**config.mk**
```make
export PLATFORM = asap7
export DESIGN_NAME = mc_cpu
export DESIGN_NICKNAME = d
export VERILOG_FILES = /design/src/rtl/mc_cpu.sv
export SDC_FILE = /design/constraint.sdc
export NUM_CORES = 2
export LEC_CHECK = 0
export BUFFER_PORTS_ARGS = -buffer_cell BUFx2_ASAP7_75t_R
export CAP_MARGIN = 40
export CORE_ASPECT_RATIO = 1.5
export CORE_MARGIN = 1
export CORE_UTILIZATION = 40
export CORNER = BC
export CTS_CLUSTER_DIAMETER = 30
export DETAILED_ROUTE_END_ITERATION = 16
export MAX_ROUTING_LAYER = M5
export PLACE_DENSITY = 0.68
export RECOVER_POWER = 50
export SETUP_SLACK_MARGIN = 20.0
export SLEW_MARGIN = 5
export SYNTH_ARGS = -nofsm -noshare
export SYNTH_HDL_FRONTEND = slang
export SYNTH_SLANG_ARGS = --single-unit
```
**constraint.sdc**
```tcl
# times in ps, capacitances in fF
create_clock -name clk -period 5680 [get_ports clk]
set_input_delay 0 -clock clk [delete_from_list [all_inputs] [get_ports clk]]
set_output_delay 0 -clock clk [all_outputs]
set_load 2 [all_outputs]
```
**src/rtl/mc_cpu.sv**
```systemverilog
// Multi-cycle MIPS-subset core: one shared ALU, one unified memory port with a req/ready handshake.
// Halts on an all-zero instruction and counts retired instructions.
module mc_cpu #(
  parameter logic [31:0] RESET_PC = 32'h0000_0000,
  parameter int          CNT_W    = 32
) (
  input  logic             clk,
  input  logic             rst,
  output logic             mem_req,
  output logic             mem_we,
  output logic [31:0]      mem_addr,
  output logic [31:0]      mem_wdata,
  input  logic [31:0]      mem_rdata,
  input  logic             mem_ready,
  output logic             halt,
  output logic [CNT_W-1:0] instret
);

  localparam logic [2:0] S_BOOT = 3'd0, S_FETCH = 3'd1, S_DECODE = 3'd2, S_EXEC = 3'd3,
                         S_MEM = 3'd4, S_WB = 3'd5, S_HALT = 3'd6;

  localparam logic [5:0] OP_R = 6'h00, OP_J = 6'h02, OP_JAL = 6'h03, OP_BEQ = 6'h04,
                         OP_BNE = 6'h05, OP_ADDIU = 6'h09, OP_SLTI = 6'h0A, OP_ANDI = 6'h0C,
                         OP_ORI = 6'h0D, OP_LUI = 6'h0F, OP_LW = 6'h23, OP_SW = 6'h2B;

  localparam logic [5:0] F_SLL = 6'h00, F_SRL = 6'h02, F_JR = 6'h08, F_ADDU = 6'h21,
                         F_SUBU = 6'h23, F_AND = 6'h24, F_OR = 6'h25, F_SLT = 6'h2A;

  logic [2:0]  state;
  logic [31:0] pc, ir, a, b, alu_out, mdr;
  logic [31:0] rf [32];

  logic [5:0]  op, funct;
  logic [4:0]  rs, rt, rd, shamt;
  logic [31:0] sext, zext, alu_res, br_target, wb_data;
  logic        br_taken, is_jr, wb_en;
  logic [4:0]  wb_sel;
  logic [CNT_W-1:0] cnt_one;

  assign op        = ir[31:26];
  assign rs        = ir[25:21];
  assign rt        = ir[20:16];
  assign rd        = ir[15:11];
  assign shamt     = ir[10:6];
  assign funct     = ir[5:0];
  assign sext      = {{16{ir[15]}}, ir[15:0]};
  assign zext      = {16'h0000, ir[15:0]};
  assign is_jr     = (op == OP_R) && (funct == F_JR);
  assign br_taken  = ((op == OP_BEQ) && (a == b)) || ((op == OP_BNE) && (a != b));
  // pc already holds PC+4 by the time a branch executes
  assign br_target = pc + {sext[29:0], 2'b00};
  assign cnt_one   = CNT_W'(1);

  always_comb begin
    alu_res = 32'h0;
    case (op)
      OP_R: begin
        case (funct)
          F_ADDU:  alu_res = a + b;
          F_SUBU:  alu_res = a - b;
          F_AND:   alu_res = a & b;
          F_OR:    alu_res = a | b;
          F_SLT:   alu_res = {31'h0, $signed(a) < $signed(b)};
          F_SLL:   alu_res = b << shamt;
          F_SRL:   alu_res = b >> shamt;
          default: alu_res = 32'h0;
        endcase
      end
      OP_ADDIU, OP_LW, OP_SW: alu_res = a + sext;
      OP_SLTI: alu_res = {31'h0, $signed(a) < $signed(sext)};
      OP_ANDI: alu_res = a & zext;
      OP_ORI:  alu_res = a | zext;
      OP_LUI:  alu_res = {ir[15:0], 16'h0000};
      default: alu_res = 32'h0;
    endcase
  end

  // unsupported encodings reach WB with wb_en low, so they retire as NOPs
  always_comb begin
    wb_en   = 1'b0;
    wb_sel  = rd;
    wb_data = alu_out;
    case (op)
      OP_R: begin
        case (funct)
          F_ADDU, F_SUBU, F_AND, F_OR, F_SLT, F_SLL, F_SRL: wb_en = 1'b1;
          default: wb_en = 1'b0;
        endcase
      end
      OP_ADDIU, OP_SLTI, OP_ANDI, OP_ORI, OP_LUI: begin
        wb_en  = 1'b1;
        wb_sel = rt;
      end
      OP_LW: begin
        wb_en   = 1'b1;
        wb_sel  = rt;
        wb_data = mdr;
      end
      default: wb_en = 1'b0;
    endcase
  end

  always_ff @(posedge clk or posedge rst) begin
    if (rst) begin
      state   <= S_BOOT;
      pc      <= RESET_PC;
      ir      <= 32'h0;
      a       <= 32'h0;
      b       <= 32'h0;
      alu_out <= 32'h0;
      mdr     <= 32'h0;
      instret <= '0;
      for (int i = 0; i < 32; i++) rf[i] <= 32'h0;
    end else begin
      case (state)
        S_BOOT: state <= S_FETCH;
        S_FETCH: begin
          if (mem_ready) begin
            ir    <= mem_rdata;
            pc    <= pc + 32'd4;
            state <= S_DECODE;
          end
        end
        S_DECODE: begin
          a <= rf[rs];
          b <= rf[rt];
          if (ir == 32'h0) begin
            state <= S_HALT;
          end else if ((op == OP_J) || (op == OP_JAL)) begin
            pc      <= {pc[31:28], ir[25:0], 2'b00};
            if (op == OP_JAL) rf[31] <= pc;
            instret <= instret + cnt_one;
            state   <= S_FETCH;
          end else if (is_jr) begin
            pc      <= rf[rs];
            instret <= instret + cnt_one;
            state   <= S_FETCH;
          end else begin
            state <= S_EXEC;
          end
        end
        S_EXEC: begin
          alu_out <= alu_res;
          if ((op == OP_BEQ) || (op == OP_BNE)) begin
            if (br_taken) pc <= br_target;
            instret <= instret + cnt_one;
            state   <= S_FETCH;
          end else if ((op == OP_LW) || (op == OP_SW)) begin
            state <= S_MEM;
          end else begin
            state <= S_WB;
          end
        end
        S_MEM: begin
          if (mem_ready) begin
            if (op == OP_SW) begin
              instret <= instret + cnt_one;
              state   <= S_FETCH;
            end else begin
              mdr   <= mem_rdata;
              state <= S_WB;
            end
          end
        end
        S_WB: begin
          if (wb_en && (wb_sel != 5'd0)) rf[wb_sel] <= wb_data;
          instret <= instret + cnt_one;
          state   <= S_FETCH;
        end
        S_HALT: state <= S_HALT;
        default: state <= S_BOOT;
      endcase
    end
  end

  assign mem_req   = (state == S_FETCH) || (state == S_MEM);
  assign mem_we    = (state == S_MEM) && (op == OP_SW);
  assign mem_addr  = (state == S_FETCH) ? {pc[31:2], 2'b00} :
                     (state == S_MEM)   ? {alu_out[31:2], 2'b00} : 32'h0;
  assign mem_wdata = mem_we ? b : 32'h0;
  assign halt      = (state == S_HALT);

endmodule

```
# ---- Word level (Yosys, flattened, before mapping)
# Index checks and enable logic that the tools add are counted.
dict set report word_totals {
  mem_bits_ro 0
  ramBits 0
  latch_bits 0
  output_inout_bits 99
  reg_bits 1251
  memories 0
}
dict set report classes {
  n_bitwise 8
  reduce_logical 31
  mux 46
  addsub 6
  n_eq_ne 38
  multipliers 0
  magnitude_cmp 6
  n_shift 2
  div 0
}
# op n
set ops {}
lappend ops {{$bwmux 1024} 1}
lappend ops {{$mux 32} 25}
lappend ops {{$bmux 32 s5} 2}
lappend ops {{$pmux 32 s7} 1}
lappend ops {{$pmux 32 s6} 1}
lappend ops {{$demux 32 s5} 1}
lappend ops {{$pmux 32 s4} 1}
lappend ops {{$add 32x32->32} 3}
lappend ops {{$pmux 32 s3} 1}
lappend ops {{$pmux 32 s2} 1}
lappend ops {{$eq 6x6->1 const B} 7}
lappend ops {{$eq 6x4->1 const B} 6}
lappend ops {{$add 32x1->32 const B} 1}
lappend ops {{$add 32x3->32 const B} 1}
lappend ops {{$and 32x16->32} 1}
lappend ops {{$and 32x32->32} 1}
lappend ops {{$eq 32x32->1} 1}
lappend ops {{$logic_not 32->1} 1}
lappend ops {{$lt 32x16->1} 1}
lappend ops {{$lt 32x32->1} 1}
lappend ops {{$ne 32x32->1} 1}
lappend ops {{$or 32x16->32} 1}
lappend ops {{$or 32x32->32} 1}
lappend ops {{$shl 32x5->32} 1}
lappend ops {{other kinds (37)} 75}

# ---- Logic depth before layout (Yosys ltp)
dict set report depth {
  depth_word 11
  depth_mapped 16
  ltp_nobuf 14
}

# ---- Worst setup path after synthesis
# OpenSTA, ideal clock, no wires.
dict set report synth_path {
  kind {register to register}
  start {register state[1]}
  end {register pc[18]}
  path_stages_with_launch 17
  arrival_time_ps 390.8
  setup_time_ps 14.9
  n_path_buf 2
  slack_ps 5274.3
  path_cell_list {DFFASRHQNx1 -> BUFx2 -> NOR2x1 -> BUFx2 -> AO31x2 -> FAx1 -> INVx1 -> OA31x2 -> OR3x1 -> OA211x2 -> OA221x2 -> AO21x1 -> OA211x2 -> OA21x2 -> XNOR2x2 -> AO21x1 -> AO32x1}
}
dict set report synth_between {
  elab_chain_len 3
}
# element line
set synth_lines {}
lappend synth_lines {{start: declaration} 29} ;# logic [2:0] state;
lappend synth_lines {{start signal: assignment} 105} ;# state <= S_BOOT;
lappend synth_lines {{start signal: assignment} 116} ;# S_BOOT: state <= S_FETCH;
lappend synth_lines {{start signal: assignment} 121} ;# state <= S_DECODE;
lappend synth_lines {{$eq 3x2->1 / $eq 3x1->1 (equally long branches)} 115} ;# case (state)
lappend synth_lines {{$ne 3x3->1 (no source line), or another cell as far along} -}
lappend synth_lines {{$reduce_and 6->1 (no source line)} -}
lappend synth_lines {{end signal: assignment} 120} ;# pc <= pc + 32'd4;
lappend synth_lines {{end signal: assignment} 130} ;# pc <= {pc[31:28], ir[25:0], 2'b00};
lappend synth_lines {{end signal: assignment} 135} ;# pc <= rf[rs];
lappend synth_lines {{end: declaration} 30} ;# logic [31:0] pc, ir, a, b, alu_out, mdr;
# Several ways; a longest one is shown, not always the timed one.
# A chain may end at the register's enable or synchronous reset.

# ---- Worst setup path after layout
dict set report layout_path {
  start {register ir[22]}
  end {register pc[26]}
}
dict set report layout_between {
  elab_chain_len 8
}
# element line
set layout_lines {}
lappend layout_lines {{start: declaration} 30}
lappend layout_lines {{start signal: assignment} 119} ;# ir <= mem_rdata;
lappend layout_lines {{$not 5->6 (implied by the code)} 135}
lappend layout_lines {{$bmux 32 s5} 135}
lappend layout_lines {{$mux 32 (implied by the code) (2 in a row)} 135}
lappend layout_lines {{$mux 32} 134} ;# end else if (is_jr) begin
lappend layout_lines {{$mux 32} 129} ;# end else if ((op == OP_J) || (op == OP_JAL)) begin
lappend layout_lines {{$mux 32} 127} ;# if (ir == 32'h0) begin
lappend layout_lines {{$pmux 32 s3} 115}
# Several ways; a longest one is shown, not always the timed one. The select of a mux whose other input is x is not followed.

==> report_table.html <==
<table>
<tr><th>Metric</th><th>Value</th></tr>
<tr><th colspan="2">Setup path</th></tr>
<tr><td>Crit Path Category</td><td>register to register</td></tr>
<tr><td>Critical-path cell with the highest stage delay</td><td>OA211x2_ASAP7_75t_R</td></tr>
<tr><td>Kind of cell adding the most delay to the critical path</td><td>buffers and inverters</td></tr>
<tr><td>Crit path max fanout</td><td>89</td></tr>
<tr><td>Signal arrival time at the worst endpoint</td><td>879 ps</td></tr>
<tr><td>Crit path depth</td><td>14</td></tr>
<tr><td>Reg2reg setup slack</td><td>4878 ps</td></tr>
<tr><td>Type of element capturing the critical path</td><td>register</td></tr>
<tr><td>Kind of start point of the critical path</td><td>register</td></tr>
<tr><td>Critical Path RT</td><td>5757 ps</td></tr>
<tr><td>Number of buffers and inverters on the critical path</td><td>5</td></tr>
<tr><td>Delay contributed by the slowest stage of the critical path</td><td>90 ps</td></tr>
<tr><td>Count of cells along the worst register-to-register path</td><td>14</td></tr>
<tr><td>Critical path, cell by cell</td><td>BUFx3, BUFx16f, BUFx2, BUFx3, BUFx6f, OA211x2, OR3x1, OA211x2, OR3x1, NAND2x1, OAI21x1, AO21x1, OR4x1, AND3x1</td></tr>
<tr><th colspan="2">Global routing</th></tr>
<tr><td>Total routing resource utilization after global routing</td><td>19.3%</td></tr>
<tr><td>Number of global-route vias before repair</td><td>93856</td></tr>
<tr><td>Aggregate global routing overflow</td><td>0</td></tr>
<tr><td>Maximum number of pins on one net before global-route repair</td><td>116</td></tr>
<tr><td>Wire length of the first global-routing pass</td><td>63200 um</td></tr>
<tr><th colspan="2">CTS</th></tr>
<tr><td>Number of clock buffers inserted by TritonCTS</td><td>57</td></tr>
<tr><td>CTS max path bufs</td><td>3</td></tr>
<tr><td>Clock tree root buffer cell</td><td>BUFx16f_ASAP7_75t_R</td></tr>
<tr><td>Clock net sink count</td><td>1219</td></tr>
<tr><td>Cts repair resizes</td><td>0</td></tr>
<tr><td>Clock tree from TritonCTS</td><td>done</td></tr>
<tr><td>Number of H-tree branching levels</td><td>2</td></tr>
<tr><td>Clock-pin slew reported for the worst setup and hold paths after clock tree synthesis</td><td>17 ps</td></tr>
<tr><td>Clock insertion delay at the later pin of the skew report</td><td>89 ps</td></tr>
<tr><th colspan="2">Yosys</th></tr>
<tr><td>Register bit count reported by yosys</td><td>1219</td></tr>
<tr><td>Unique cell type count in the Yosys netlist</td><td>48</td></tr>
<tr><td>Async set-or-reset flop fraction in the synthesized netlist</td><td>100%</td></tr>
<tr><td>Post-synthesis area per instance</td><td>0.126 um2</td></tr>
<tr><td>Post-synthesis compound-gate area fraction</td><td>29.8%</td></tr>
<tr><td>Fraction of the mapped netlist area in simple logic gates</td><td>23.5%</td></tr>
<tr><td>Leading area contributor after synthesis</td><td>DFFASRHQNx1_ASAP7_75t_R</td></tr>
<tr><td>Top flip-flop cell by instance count after synthesis</td><td>DFFASRHQNx1_ASAP7_75t_R</td></tr>
<tr><td>Proportion of synthesized chip area in sequential cells</td><td>35.4%</td></tr>
<tr><td>Cell count after synthesis</td><td>10341</td></tr>
<tr><td>XOR/XNOR share of the synthesized area</td><td>2.17%</td></tr>
<tr><td>Top cells by count, synth</td><td>AO21x1_ASAP7_75t_R, DFFASRHQNx1_ASAP7_75t_R, NAND2x1_ASAP7_75t_R, OA211x2_ASAP7_75t_R, BUFx2_ASAP7_75t_R</td></tr>
<tr><td>Cell types occupying the most area after synthesis</td><td>DFFASRHQNx1_ASAP7_75t_R, AO21x1_ASAP7_75t_R, OA211x2_ASAP7_75t_R</td></tr>
<tr><td>Syn Std Cell Area</td><td>0.00131 mm2</td></tr>
<tr><td>Count leader, synth</td><td>AO21x1_ASAP7_75t_R</td></tr>
<tr><td>Adder-cell area share of the yosys netlist</td><td>0.977%</td></tr>
<tr><td>Dominant combinational cell family by area after synthesis</td><td>compound AO/OA/AOI/OAI gates</td></tr>
<tr><td>YS warnings</td><td>1</td></tr>
<tr><td>Synth top area share</td><td>35.4%</td></tr>
<tr><th colspan="2">Routing</th></tr>
<tr><td>Vias/cell</td><td>9.22</td></tr>
<tr><td>Vias</td><td>110106</td></tr>
<tr><td>DR WL M3</td><td>24100 um</td></tr>
<tr><td>Post-route ant nets</td><td>0</td></tr>
<tr><td>DRC viols</td><td>0</td></tr>
<tr><td>Number of DRC markers after the initial detailed-route iteration</td><td>3181</td></tr>
<tr><td>Sum of routed wire segments on M2</td><td>12500 um</td></tr>
<tr><td>Routed len/inst</td><td>3.80 um</td></tr>
<tr><td>Top Layer Used</td><td>M5</td></tr>
<tr><td>M4 Routed Length</td><td>5590 um</td></tr>
<tr><td>Total Wirelength</td><td>45400 um</td></tr>
<tr><td>Detailed-routing iteration count for the pre-antenna-repair pass</td><td>5</td></tr>
<tr><th colspan="2">Run</th></tr>
<tr><td>Number of violations of the max-capacitance limit</td><td>1</td></tr>
<tr><th colspan="2">Power and ir drop</th></tr>
<tr><td>Power density over cell area</td><td>1580 mW/mm2</td></tr>
<tr><td>Worst voltage drop across the vdd grid</td><td>0.000773 V</td></tr>
<tr><td>Pwr Total</td><td>2.21 mW</td></tr>
<tr><td>Static Leakage</td><td>792 nW</td></tr>
<tr><th colspan="2">STA</th></tr>
<tr><td>Fin. Hold Viols</td><td>0</td></tr>
<tr><td>Portion of the clock cycle consumed by the worst path in the final layout</td><td>14.1%</td></tr>
<tr><td>Relative slew margins</td><td>-29.9%</td></tr>
<tr><td>Worst Tran Pin Value</td><td>416 ps</td></tr>
<tr><td>Period minus WS final</td><td>802 ps</td></tr>
<tr><td>Setup Total Neg Slack</td><td>0 ps</td></tr>
<tr><td>Final max-slew violation count</td><td>339</td></tr>
<tr><td>RSZ-0062 raised after global routing</td><td>false</td></tr>
<tr><td>Clock Skews</td><td>16.8 ps</td></tr>
<tr><td>Achievable Freq</td><td>1250 MHz</td></tr>
<tr><td>Final Setup Violations</td><td>0</td></tr>
<tr><th colspan="2">Cells and area</th></tr>
<tr><td>Share of post-route cells with drive strength above 1</td><td>28.3%</td></tr>
<tr><td>Diodes inserted</td><td>0</td></tr>
<tr><td>Core utilization of the finished layout</td><td>43.1%</td></tr>
<tr><td>Area taken by multi-input logic gates</td><td>737 um2</td></tr>
<tr><td>Sequential cell area in the final layout</td><td>462 um2</td></tr>
<tr><td>Number of fillers in the final layout</td><td>15366</td></tr>
<tr><td>Area growth syn-to-layout</td><td>7.07%</td></tr>
<tr><td>Number of nets in the final layout</td><td>11288</td></tr>
<tr><th colspan="2">Place</th></tr>
<tr><td>Count of input and output buffers</td><td>131</td></tr>
<tr><td>Hpwl dp</td><td>30300 um</td></tr>
<tr><td>Final weighted congestion in routability-driven placement</td><td>0.827</td></tr>
<tr><th colspan="2">Floorplan</th></tr>
<tr><td>DIE AREA</td><td>0.00350 mm2</td></tr>
<tr><td>Core region area</td><td>0.00325 mm2</td></tr>
<tr><td>Number of primary I/O pins</td><td>134</td></tr>
<tr><td>Die outline width</td><td>48.7 um</td></tr>
<tr><td>Vertical die dimension</td><td>72.0 um</td></tr>
<tr><td>Starting utilization of the core area</td><td>40.2%</td></tr>
<tr><td>Total number of placement rows</td><td>258</td></tr>
<tr><th colspan="2">Outcome</th></tr>
<tr><td>Violated checks</td><td>max-capacitance violations, max-slew violations</td></tr>
<tr><td>Outcome</td><td>complete, but fails checks</td></tr>
<tr><th colspan="2">Hold path</th></tr>
<tr><td>Type of the most critical hold path</td><td>input port to asynchronous set/reset pin</td></tr>
</table>
[path summary, 6_finish.rpt]
kind / startpoint / end
worst min register to register: instret[5]$_DFFE_PP0P_ / instret[5]$_DFFE_PP0P_
max in group asynchronous: rst / rf[470]$_DFFE_PP0P_
min in group clk: mem_rdata[17] / mdr[17]$_DFFE_PP0P_
worst min-delay path: rst / rf[545]$_DFFE_PP0P_
worst max-delay path: ir[22]$_DFFE_PP0P_ / pc[26]$_DFFE_PP0P_
worst max register to register: ir[22]$_DFFE_PP0P_ / pc[26]$_DFFE_PP0P_
[tightest hold or removal path, delay by kind of cell]
family                 cells  cell delay, ps
buffers and inverters     10             125
[repair_timing]
action	in CTS	in global routing
hold buffers	311	1
setup buffers	0	0
endpoints found under the hold margin	333	2
endpoints found under the setup margin	0	0
[cell type report]
class / instances / area share, %
clock inverters: 31 / 0.291
tie cells: 1221 / 3.82
multi-input cells: 7383 / 52.7
repair buffers: 684 / 4.60
inverters: 683 / 2.15
well taps: 646 / 1.35
clock buffers: 76 / 2.01
flip-flops and latches: 1219 / 33.0
[where the power goes]
part / internal (mW) / switching, mW / leakage, nW
sequential: 0.283 / 0.106 / 125
combinational: 0.735 / 0.806 / 635
clock: 0.153 / 0.124 / 31.2
total: 1.17 / 1.04 / 792
[metal layers]
layer	GRT usage, %	vias up
M1	-	36279
M6	-	0
M4	2.24	1278
M3	33.8	10649
M7	-	-
M2	29.4	61900
M5	6.38	0
[cells in the final DEF (no fill, tap or decap), drive strengths merged, types with 46 or more instances in the layout]
cell,n
OAI22,144
BUF,760
TIEHI,1219
AND4,52
NAND2,1098
OA21,445
XNOR2,132
AND3,208
AOI21,89
OAI21,161
AO32,46
OR2,138
AND2,363
NOR2,1001
OA211,1078
DFFASRHQN,1219
OR3,514
MAJ,91
AO21,1488
INV,709
[flip-flops by register name, indices dropped and copies added, names as in the netlist]
| signal | cells |
|---|---|
| ir | 32 |
| alu_out | 32 |
| b | 32 |
| rf | 992 |
| mdr | 32 |
| pc | 32 |
| instret | 32 |
| state | 3 |
| a | 32 |
[cells by family (layout without fill, tap and decap cells)]
group           Yosys count  count (layout)
buf+inv                1737            1474
fa+ha+maj                95              95
compound gates         3644            3644
flops                  1219            1219
simple gates           3467            3467
other cells               2            1221
xor+xnor                177             177
[per-stage QoR]
stage	hold WS (ps)	instances	setup WS (ps)	cell area, um2
floorplan	4.88	11560	3318	1360
global placement	17.6	11442	5051	1330
detailed placement	17.8	11508	5057	1340
CTS	0.180	11926	5043	1400
global route	14.1	11943	4930	1400
finish	19.6	11943	4878	1400
No activity file was read; power rests on OpenSTA's default activity.
